$ cat config.mk
export PLATFORM = asap7
export DESIGN_NAME = vector_load_unit
export DESIGN_NICKNAME = d
export VERILOG_FILES = /design/src/rtl/vlu_pkg.sv /design/src/rtl/vlu_tag_pipe.sv /design/src/rtl/vector_load_unit.sv
export SDC_FILE = /design/constraint.sdc
export NUM_CORES = 1
export LEC_CHECK = 0
export ABC_AREA = 1
export BUFFER_PORTS_ARGS = -buffer_cell BUFx4_ASAP7_75t_R
export CAP_MARGIN = 20
export CORE_MARGIN = 1.2
export CORE_UTILIZATION = 35
export CORNER = BC
export DETAILED_ROUTE_END_ITERATION = 7
export PLACE_DENSITY_LB_ADDON = 0.2
export RECOVER_POWER = 25
export SYNTH_ARGS = -nofsm -noshare
export SYNTH_HDL_FRONTEND = slang
export SYNTH_SLANG_ARGS = --single-unit
$ cat constraint.sdc
# times in ps, capacitances in fF
create_clock -name clk -period 285 [get_ports clk]
set_input_delay 28.5 -clock clk [delete_from_list [all_inputs] [get_ports clk]]
set_output_delay 28.5 -clock clk [all_outputs]
set_load 2 [all_outputs]
$ cat src/rtl/vlu_pkg.sv
// Shared types and constants for the vector load unit.
package vlu_pkg;

  // Control FSM states; exported on the debug state port.
  typedef enum logic [1:0] {
    IDLE  = 2'd0,
    ISSUE = 2'd1,
    DRAIN = 2'd2,
    DONE  = 2'd3
  } vlu_state_t;

  // Deepest memory read latency the tag pipeline is built for.
  localparam int MAX_MEM_LAT = 4;

  // Width of an element count able to hold 0..vlen.
  function automatic int vlu_len_w(input int vlen);
    return $clog2(vlen + 1);
  endfunction

endpackage

$ cat src/rtl/vlu_tag_pipe.sv
// Tag pipeline for the vector load unit: carries {valid, element index}
// alongside each in-flight read so the returning data lands in the right
// vector slot. LAT=0 is a combinational pass-through.
module vlu_tag_pipe #(
  parameter int LAT   = 0,
  parameter int IDX_W = 5
) (
  input  logic             clk,
  input  logic             rst,
  input  logic             push_valid_i,
  input  logic [IDX_W-1:0] push_idx_i,
  output logic             pop_valid_o,
  output logic [IDX_W-1:0] pop_idx_o,
  output logic             empty_o
);

  if (LAT == 0) begin : g_bypass
    // Combinational memory: the tag emerges in the cycle it is issued.
    logic unused_clk_rst;
    assign unused_clk_rst = clk ^ rst;
    assign pop_valid_o    = push_valid_i;
    assign pop_idx_o      = push_idx_i;
    assign empty_o        = 1'b1;
  end else begin : g_pipe
    logic [LAT-1:0]            valid_q;
    logic [LAT-1:0][IDX_W-1:0] idx_q;

    // Shift tags one stage per cycle; reset clears every stage.
    always_ff @(posedge clk or negedge rst) begin
      if (!rst) begin
        valid_q <= '0;
        idx_q   <= '0;
      end else begin
        valid_q[0] <= push_valid_i;
        idx_q[0]   <= push_idx_i;
        for (int s = 1; s < LAT; s++) begin
          valid_q[s] <= valid_q[s-1];
          idx_q[s]   <= idx_q[s-1];
        end
      end
    end

    assign pop_valid_o = valid_q[LAT-1];
    assign pop_idx_o   = idx_q[LAT-1];

    // Empty means nothing remains behind the tag now leaving the last stage,
    // so the pipe is fully drained once this cycle's capture completes.
    always_comb begin
      empty_o = 1'b1;
      for (int s = 0; s < LAT - 1; s++) begin
        if (valid_q[s]) empty_o = 1'b0;
      end
    end
  end

endmodule

$ cat src/rtl/vector_load_unit.sv
// Vector load unit: issues len strided reads (len clamped to VLEN), collects
// the returning data into a vector image and pulses done when complete.
// Optional build macro VLU_ADDR_BOUND_CHECK_EN: stop issuing when the address
// accumulator carries out, drain in-flight reads and report error.
// Handshake: start is sampled only in IDLE; busy is high while reads are
// issued or in flight; done is a single-cycle pulse with busy low.
module vector_load_unit
  import vlu_pkg::*;
#(
  parameter int VLEN    = 20,
  parameter int DATA_W  = 10,
  parameter int ADDR_W  = 6,
  parameter int MEM_LAT = 0
) (
  input  logic                          clk,
  input  logic                          rst,
  input  logic                          start,
  input  logic [ADDR_W-1:0]             base_address,
  input  logic [ADDR_W-1:0]             stride,
  input  logic [vlu_len_w(VLEN)-1:0]    length,
  input  logic [DATA_W-1:0]             read_data,
  output logic [ADDR_W-1:0]             read_address,
  output logic                          read_en,
  output logic [DATA_W-1:0]             scalar_data,
  output logic [VLEN-1:0][DATA_W-1:0]   vector_data,
  output logic                          busy,
  output logic                          done,
  output logic                          error,
  output vlu_state_t                    dbg_state_o
);

  localparam int LEN_W = vlu_len_w(VLEN);
  localparam int LAT   = (MEM_LAT > MAX_MEM_LAT) ? MAX_MEM_LAT : MEM_LAT;

  vlu_state_t                state_q, state_d;
  logic [ADDR_W-1:0]         acc_q, acc_d;
  logic [ADDR_W-1:0]         stride_q;
  logic [LEN_W-1:0]          len_q, idx_q, idx_d;
  logic [VLEN-1:0][DATA_W-1:0] vec_q;
  logic [LEN_W-1:0]          len_clamped;
  logic                      accept;
  logic                      push_valid, pop_valid, pipe_empty;
  logic [LEN_W-1:0]          pop_idx;

`ifdef VLU_ADDR_BOUND_CHECK_EN
  logic              ovf_q, ovf_d, err_q, err_d;
  logic [ADDR_W:0]   acc_sum;
  assign acc_sum = {1'b0, acc_q} + {1'b0, stride_q};
`endif

  assign len_clamped = (length > LEN_W'(VLEN)) ? LEN_W'(VLEN) : length;

  // Next-state, address issue and tag push.
  always_comb begin
    state_d      = state_q;
    acc_d        = acc_q;
    idx_d        = idx_q;
    accept       = 1'b0;
    read_en      = 1'b0;
    read_address = '0;
    push_valid   = 1'b0;
`ifdef VLU_ADDR_BOUND_CHECK_EN
    ovf_d        = ovf_q;
    err_d        = err_q;
`endif
    case (state_q)
      IDLE: begin
        if (start) begin
          accept  = 1'b1;
          acc_d   = base_address;
          idx_d   = '0;
          state_d = (len_clamped == '0) ? DONE : ISSUE;
`ifdef VLU_ADDR_BOUND_CHECK_EN
          ovf_d   = 1'b0;
          err_d   = 1'b0;
`endif
        end
      end
      ISSUE: begin
`ifdef VLU_ADDR_BOUND_CHECK_EN
        // ovf_q marks that the current element's true address passed the top.
        if (ovf_q) begin
          err_d   = 1'b1;
          state_d = (LAT == 0) ? DONE : DRAIN;
        end else begin
          read_en      = 1'b1;
          read_address = acc_q;
          push_valid   = 1'b1;
          acc_d        = acc_sum[ADDR_W-1:0];
          ovf_d        = acc_sum[ADDR_W];
          idx_d        = idx_q + 1'b1;
          if (idx_q == len_q - 1'b1) state_d = (LAT == 0) ? DONE : DRAIN;
        end
`else
        read_en      = 1'b1;
        read_address = acc_q;
        push_valid   = 1'b1;
        acc_d        = acc_q + stride_q;
        idx_d        = idx_q + 1'b1;
        if (idx_q == len_q - 1'b1) state_d = (LAT == 0) ? DONE : DRAIN;
`endif
      end
      DRAIN: begin
        if (pipe_empty) state_d = DONE;
      end
      DONE: begin
        state_d = IDLE;
      end
      default: state_d = IDLE;
    endcase
  end

  // Control and address registers.
  always_ff @(posedge clk or negedge rst) begin
    if (!rst) begin
      state_q  <= IDLE;
      acc_q    <= '0;
      stride_q <= '0;
      len_q    <= '0;
      idx_q    <= '0;
    end else begin
      state_q <= state_d;
      acc_q   <= acc_d;
      idx_q   <= idx_d;
      if (accept) begin
        stride_q <= stride;
        len_q    <= len_clamped;
      end
    end
  end

`ifdef VLU_ADDR_BOUND_CHECK_EN
  // Overflow tracking and the sticky error flag.
  always_ff @(posedge clk or negedge rst) begin
    if (!rst) begin
      ovf_q <= 1'b0;
      err_q <= 1'b0;
    end else begin
      ovf_q <= ovf_d;
      err_q <= err_d;
    end
  end
  assign error = err_q;
`else
  assign error = 1'b0;
`endif

  vlu_tag_pipe #(
    .LAT   (LAT),
    .IDX_W (LEN_W)
  ) u_tag_pipe (
    .clk          (clk),
    .rst          (rst),
    .push_valid_i (push_valid),
    .push_idx_i   (idx_q),
    .pop_valid_o  (pop_valid),
    .pop_idx_o    (pop_idx),
    .empty_o      (pipe_empty)
  );

  // Vector image: cleared on an accepted start, filled as tags emerge.
  always_ff @(posedge clk or negedge rst) begin
    if (!rst) begin
      vec_q <= '0;
    end else if (accept) begin
      vec_q <= '0;
    end else if (pop_valid) begin
      vec_q[pop_idx] <= read_data;
    end
  end

  assign vector_data = vec_q;
  assign scalar_data = vec_q[0];
  assign busy        = (state_q == ISSUE) || (state_q == DRAIN);
  assign done        = (state_q == DONE);
  assign dbg_state_o = state_q;

endmodule
==> results of run 1 <==
[per-stage QoR]
step,util,instance area (µm²),std cells
after floorplan,-,158,1106
after global placement,0.445,185,1477
after detailed placement,0.445,185,1477
after CTS,0.474,197,1589
after global routing,0.475,197,1599
final,0.475,197,1599
[worst max-delay path, cell delays in order (launching register included)]
cell and delay, ps:
DFFASRHQNx1 66, NOR2x2 31, AND3x1 29, NAND2x1 54
NAND2x2 37, OAI22x1 15
[registers in the layout, indices dropped and copies added (netlist names)]
| register | flops |
|---|---|
| vector_data | 190 |
| scalar_data | 10 |
| acc_q | 6 |
| stride_q | 6 |
| idx_q | 5 |
| len_q | 5 |
| dbg_state_o | 2 |
[metal layers]
layer,part of all wire,up-vias,global-route usage
M7,0,-,0
M6,0,0,0
M5,0.035,0,0.0213
M4,0.085,175,0.0250
M3,0.49,660,0.182
M2,0.39,6114,0.210
M1,-,3720,-
[how the worst max path moves through the flow]
stage | start | to | slack [ps] | depth (start not counted)
6_report | dbg_state_o[0] | scalar_data[7] | 25 | 5
5_1_grt | dbg_state_o[0] | scalar_data[9] | 18 | 5
4_1_cts | dbg_state_o[0] | read_en | 26 | 3
3_5_place_dp | dbg_state_o[0] | scalar_data[7] | 33 | 5
3_3_place_gp | dbg_state_o[0] | scalar_data[6] | 38 | 5
2_1_floorplan | idx_q[2] | vector_data[150] | 93 | 6
[cells in the final DEF, fill, tap and decap left out, drive strengths merged]
master     synthesis  final
NOR2              28     28
NAND3              8      8
AND3              22     22
NOR3               2      2
TIELO              1      1
BUF               52    393
INV              237    239
AO21              19     19
XNOR2              6      6
TIEHI              1    224
DFFASRHQN        224    224
OA21               2      2
AOI21              4      4
AO221              2      2
AO22              34     34
OAI21              5      5
AOI211             1      1
OR3                1      1
NAND2             38     38
AND2              15     15
XOR2               8      8
FA                 2      2
OAI22            170    170
MAJ                1      1
[synth_stat cells]
master	n	area, µm²
BUFx3	8	0.700
AO22x1	34	4.46
BUFx2	31	2.26
BUFx6f	11	1.60
NOR3x1	2	0.321
OAI22x1	170	24.8
XNOR2x2	6	0.962
OA21x2	2	0.204
XOR2x2	8	1.28
INVx5	1	0.102
BUFx12f	2	0.525
TIEHIx1	1	0.0437
INVx3	9	0.656
NAND2x2	17	2.48
AO221x1	2	0.292
INVx1	223	9.75
INVx2	4	0.233
FAx1	2	0.408
NOR2x1	27	2.36
AO21x1	19	1.66
NOR2x2	1	0.146
NAND2x1	21	1.84
AND2x2	15	1.31
AND3x1	22	1.92
OAI21x1	5	0.583
AOI21x1	4	0.467
OR3x2	1	0.102
TIELOx1	1	0.0437
AOI211x1	1	0.175
DFFASRHQNx1	224	84.9
MAJx2	1	0.131
NAND3x1	8	1.28
[logic make-up (layout without fill, tap and decap cells)]
kind of cell / after synthesis / count (layout) / synth area share
buffers and inverters: 289 / 632 / 0.107
AOI/OAI and AO/OA: 237 / 237 / 0.220
DFF: 224 / 224 / 0.574
and+or+nand+nor: 114 / 114 / 0.0795
xor gates and xnor gates: 14 / 14 / 0.0152
adders and majority gates: 3 / 3 / 0.00364
other: 2 / 225 / 0.000591
[power groups by stage]
stage	clock (mW)	combinational (mW)	sequential, mW
2_1_floorplan	0	1.70	1.86
3_3_place_gp	0	2.56	1.91
3_5_place_dp	0	2.57	1.91
4_1_cts	1.07	2.64	1.89
5_1_grt	1.11	2.74	1.92
6_report	1.06	2.62	1.89
[area by class of cell]
| cell class | instances | area, µm² |
|---|---|---|
| well taps | 150 | 4.37 |
| fillers | 2106 | 218 |
| repair buffers | 348 | 32.9 |
| clock inverters | 2 | 0.146 |
| inverters | 237 | 10.7 |
| multi-input cells | 368 | 47.2 |
| flip-flops and latches | 224 | 84.9 |
| clock buffers | 45 | 7.07 |
| tie cells | 225 | 9.84 |
[what timing repair did]
item                                    4_1_cts  5_1_grt
endpoints found under the setup margin        0        0
hold buffers                                 65       10
setup buffers                                 0        0
endpoints found under the hold margin        97       21
==> results.py, run 1 <==
metrics = {
    "outcome": {
        "status": "finished clean",
    },
    "pwr": {
        "p_comb_frac": 0.470,
        "power_frac_clock": 0.190,
        "netSwitchingFraction": 0.387,
        "ir_drop_v": 0.00626,
        "internal_power_mw": 3.41,
        "total_power_mw": 5.56,
        "pwr-share-seq": 0.339,
        "power_switching_mw": 2.15,
        "power_density_nw_per_um2": 28200,
        "leakage_nw": 87.8,
    },
    "critical_path": {
        "critPathKind": "reg2reg",
        "worst_r2r_startpoint": "dbg_state_o[0]",
        "cp-start-kind": "flip-flop",
        "rrSetupSlack_ps": 25,
        "path_max_fanout": 11,
        "r2r.worst_path.cells": 5,
        "required_ps": 340,
        "arrival_ps": 315,
        "r2r_end": "scalar_data[7]",
        "crit_path_end_kind": "flip-flop",
    },
    "clock_network": {
        "clk_pin_slew_worst_paths_ps": 13,
        "numCtsBuffers": 26,
        "cts_tree": "done",
        "cts_resized": 0,
        "cts_buffer_depth": 3,
        "root_buffer": "BUFx4",
        "clk_latency_ps": 74,
        "cts.sinks": 224,
        "h-tree-depth": 1,
    },
    "timing": {
        "slew_viol_final": 0,
        "fmax_mhz": 3850,
        "relSlewSlack": 0.392,
        "worst_clock_skew_ps": 5.37,
        "hold_ws_ps": 4.98,
        "timing.final.crit_share": 0.912,
        "rsz0062_at_grt": "false",
        "setup_slack_ps": 25.2,
        "setup_viol": 0,
        "hold_viol_final": 0,
        "worstMarginPinSlew_ps": 195,
        "period_minus_slack_ps": 260,
        "fin_setup_tns_ps": 0,
    },
    "grt": {
        "grt_overflow": 0,
        "grt_max_degree": 52,
        "grt_util_all_layers": 0.0897,
        "grt_pass1_vias": 9828,
        "grt_pass1_wl_um": 5990,
    },
    "cells_and_area": {
        "drive_gt1_frac": 0.317,
        "area_growth_pct": 33.2,
        "antenna_cells": 0,
        "layout.nets": 1462,
    },
    "min_path": {
        "min_to": "len_q[2]",
        "hp-class": "in2reg",
        "min_from": "length[3]",
        "hold_depth": 5,
    },
    "routing": {
        "routedWlPerCell_um": 2.50,
        "drtIter0Drc": 190,
        "final_antenna_net_count": 0,
        "drt-m2-wl_um": 1560,
        "drtPass1Iterations": 4,
        "m3_length_um": 1970,
        "routed_wirelength_um": 4000,
        "vias": 10669,
        "drc": 0,
        "wl_m4_um": 340,
        "vias_per_cell": 6.67,
    },
    "placement": {
        "io_buffers": 250,
        "globalplace.congestion": 0.535,
        "dp_slack_ps": 32.7,
        "hpwl_um": 2810,
    },
    "logic_synthesis": {
        "syn_inst": 883,
        "ys_ff_latch": 224,
        "synth.avg_cell_area_um2": 0.168,
        "synth_cell_types": 32,
        "synth_area_um2": 148,
        "ys_warn_count": 1,
        "ys_seq_area_frac": 0.574,
    },
    "floorplanning": {
        "coreArea_um2": 416,
        "die_area_um2": 527,
        "start_util": 0.356,
        "pin_count": 252,
        "rows": 75,
        "die_y_um": 23.0,
        "die_x_um": 23.0,
    },
    "run": {
        "cap_viol_max_count": 0,
    },
}
No activity file was read; power rests on OpenSTA's default activity.
==> run 2: changes to the inputs <==
==> constraint.sdc (replaced) <==
# times in ps, capacitances in fF
create_clock -name clk -period 230 [get_ports clk]
set_input_delay 23 -clock clk [delete_from_list [all_inputs] [get_ports clk]]
set_output_delay 23 -clock clk [all_outputs]
set_load 2 [all_outputs]
==> run 2 against run 1 <==
Critical path type unchanged. Design area grew 2.5%. Die area is the same. Highest routed layer unchanged. Worst setup slack worse by 20 ps. Worst hold slack gained 1.0 ps. Combinational power grew 29%.
==> results.py, run 2 (synthesis results as in run 1) <==
metrics = {
    "cells_and_area": {
        "largest_register_ffs": 190,
        "multi_input_area_um2": 47.2,
        "seq_area_um2": 84.9,
        "area_growth_pct": 36.6,
        "layout_commonest_cell": "BUFx4",
        "layout.nets": 1505,
        "final_cell_mix": "BUFx4, DFFASRHQNx1, TIEHIx1, INVx1, OAI22x1",
        "nFillCells": 2124,
        "antenna_cells": 0,
        "drive_gt1_frac": 0.338,
        "final_cells": 1644,
    },
    "critical_path": {
        "rrSetupSlack_ps": 5,
        "cpMaxStageDelayCell": "DFFASRHQNx1",
        "crit_path_end_kind": "flip-flop",
        "arrival_ps": 290,
        "r2r.worst_path.cells": 7,
        "required_ps": 295,
        "crit_top_cell": "BUFx6f",
        "cp_top_family": "buffers and inverters",
        "worst_r2r_startpoint": "dbg_state_o[0]",
        "slowest_delay_ps": 51,
        "cp-start-kind": "flip-flop",
        "crit_end": "vector_data[31]",
        "worst-path-buf-inv": 4,
        "path_depth": 7,
        "critPathKind": "reg2reg",
        "path_max_fanout": 16,
        "cp-startpoint": "dbg_state_o[0]",
        "path_cells": "BUFx6f > INVx5 > OR3x2 > BUFx4f > NAND2x2 > BUFx6f > OAI22x1",
        "r2r_end": "vector_data[31]",
    },
    "timing": {
        "worstMarginPinSlew_ps": 118,
        "setup_viol": 0,
        "worst_clock_skew_ps": 6.06,
        "relSlewSlack": 0.632,
        "rsz0062_at_grt": "true",
        "hold_viol_final": 0,
        "period_minus_slack_ps": 225,
        "slew_viol_final": 0,
        "fmax_mhz": 4450,
        "timing.final.crit_share": 0.977,
        "fin_setup_tns_ps": 0,
    },
    "routing": {
        "routed_wirelength_um": 4020,
        "routedWlPerCell_um": 2.44,
        "drtIter0Drc": 298,
        "drtPass1Iterations": 3,
        "vias": 10646,
        "drc": 0,
        "final_antenna_net_count": 0,
        "vias_per_cell": 6.48,
    },
    "grt": {
        "grt_pass1_wl_um": 6050,
        "grt_pass1_vias": 10041,
        "grt_max_degree": 35,
        "grt_overflow": 0,
        "grt_util_all_layers": 0.0909,
    },
    "placement": {
        "placed_cells": 1496,
        "io_buffers": 250,
        "globalplace.congestion": 0.535,
        "hpwl_um": 2870,
    },
    "floorplanning": {
        "die_x_um": 23.0,
        "pin_count": 252,
        "die_y_um": 23.0,
        "start_util": 0.356,
        "rows": 75,
        "die_area_um2": 527,
        "coreArea_um2": 416,
    },
    "clock_network": {
        "cts_buffer_depth": 3,
        "root_buffer": "BUFx4",
        "cts_tree": "done",
        "clk_pin_slew_worst_paths_ps": 12,
        "clk_latency_ps": 75,
        "cts.sinks": 224,
        "numCtsBuffers": 27,
        "h-tree-depth": 1,
    },
    "min_path": {
        "hp-class": "in2reg",
    },
    "outcome": {
        "status": "finished clean",
    },
    "pwr": {
        "pwr-share-seq": 0.327,
        "power_switching_mw": 2.71,
        "ir_drop_v": 0.00923,
        "p_comb_frac": 0.473,
        "power_frac_clock": 0.200,
        "internal_power_mw": 4.42,
        "netSwitchingFraction": 0.380,
        "leakage_nw": 92.5,
        "power_density_nw_per_um2": 35300,
    },
    "run": {
        "cap_viol_max_count": 0,
    },
}
run 2: changes by cell type in the layout (fill, tap and decap cells not counted), sizes merged:
cell / change
BUF: +43
INV: +2
run 2: how the worst min path moves through the flow:
| stage | startpoint | endpoint | slack (ps) | cells past startpoint |
|---|---|---|---|---|
| floorplan | rst | acc_q[0] | 6 | 0 |
| finish | base_address[2] | acc_q[2] | 6 | 5 |
| global route | base_address[2] | acc_q[2] | 0.7 | 5 |
| CTS | length[3] | len_q[3] | 0.5 | 5 |
| global placement | vector_data[144] | vector_data[144] | 37 | 1 |
| detailed placement | vector_data[27] | vector_data[27] | 37 | 1 |
run 2: worst register-to-register path, delay by kind of cell, from the launching register on:
kind                   cells  stage delay (ps)
buffers and inverters      4               81
and+or+nand+nor            2               69
DFF                        1               51
AOI/OAI and AO/OA          1               14
run 2: layer usage:
layer / part of all wire / vias up / wire length (µm) / GRT usage
M7: 0 / - / 0 / 0
M6: 0 / 0 / 0 / 0
M5: 0.033 / 0 / 133 / 0.0202
M4: 0.073 / 167 / 293 / 0.0218
M3: 0.50 / 594 / 2000 / 0.188
M2: 0.40 / 6077 / 1590 / 0.214
M1: - / 3808 / - / -
run 2: area by class of cell:
type                       count  share of cell area
inverter                     237              0.0532
clock buffer                  46              0.0384
multi-input combinational    368               0.233
timing repair buffer         390               0.183
clock inverter                 4             0.00159
tap                          150              0.0216
sequential                   224               0.420
tie                          225              0.0487
run 2: through the flow:
stage	utilization	total power [mW]	setup slack, ps	instance area [µm²]	hold slack [ps]
floorplan	-	4.40	37.7	158	6.10
global placement	0.449	5.58	10.1	186	37.2
detailed placement	0.449	5.60	5.40	186	37.4
CTS	0.485	7.15	-1.52	202	0.532
global route	0.487	7.39	-0.573	202	0.655
finish	0.487	7.13	5.20	202	6.03
run 2: repair_timing:
action,in CTS,in global routing
gates resized for setup,3,6
setup buffers,5,4
hold buffers,88,1
pin swaps,5,3
endpoints found under the setup margin,28,77
hold endpoints to repair,139,1
run 2: power groups by stage:
stage	Sequential [mW]	Combinational [mW]	Clock (mW)
after detailed placement	2.36	3.23	0
after floorplan	2.30	2.10	0
final	2.33	3.37	1.43
after global placement	2.36	3.22	0
after CTS	2.33	3.38	1.44
after global routing	2.36	3.54	1.49
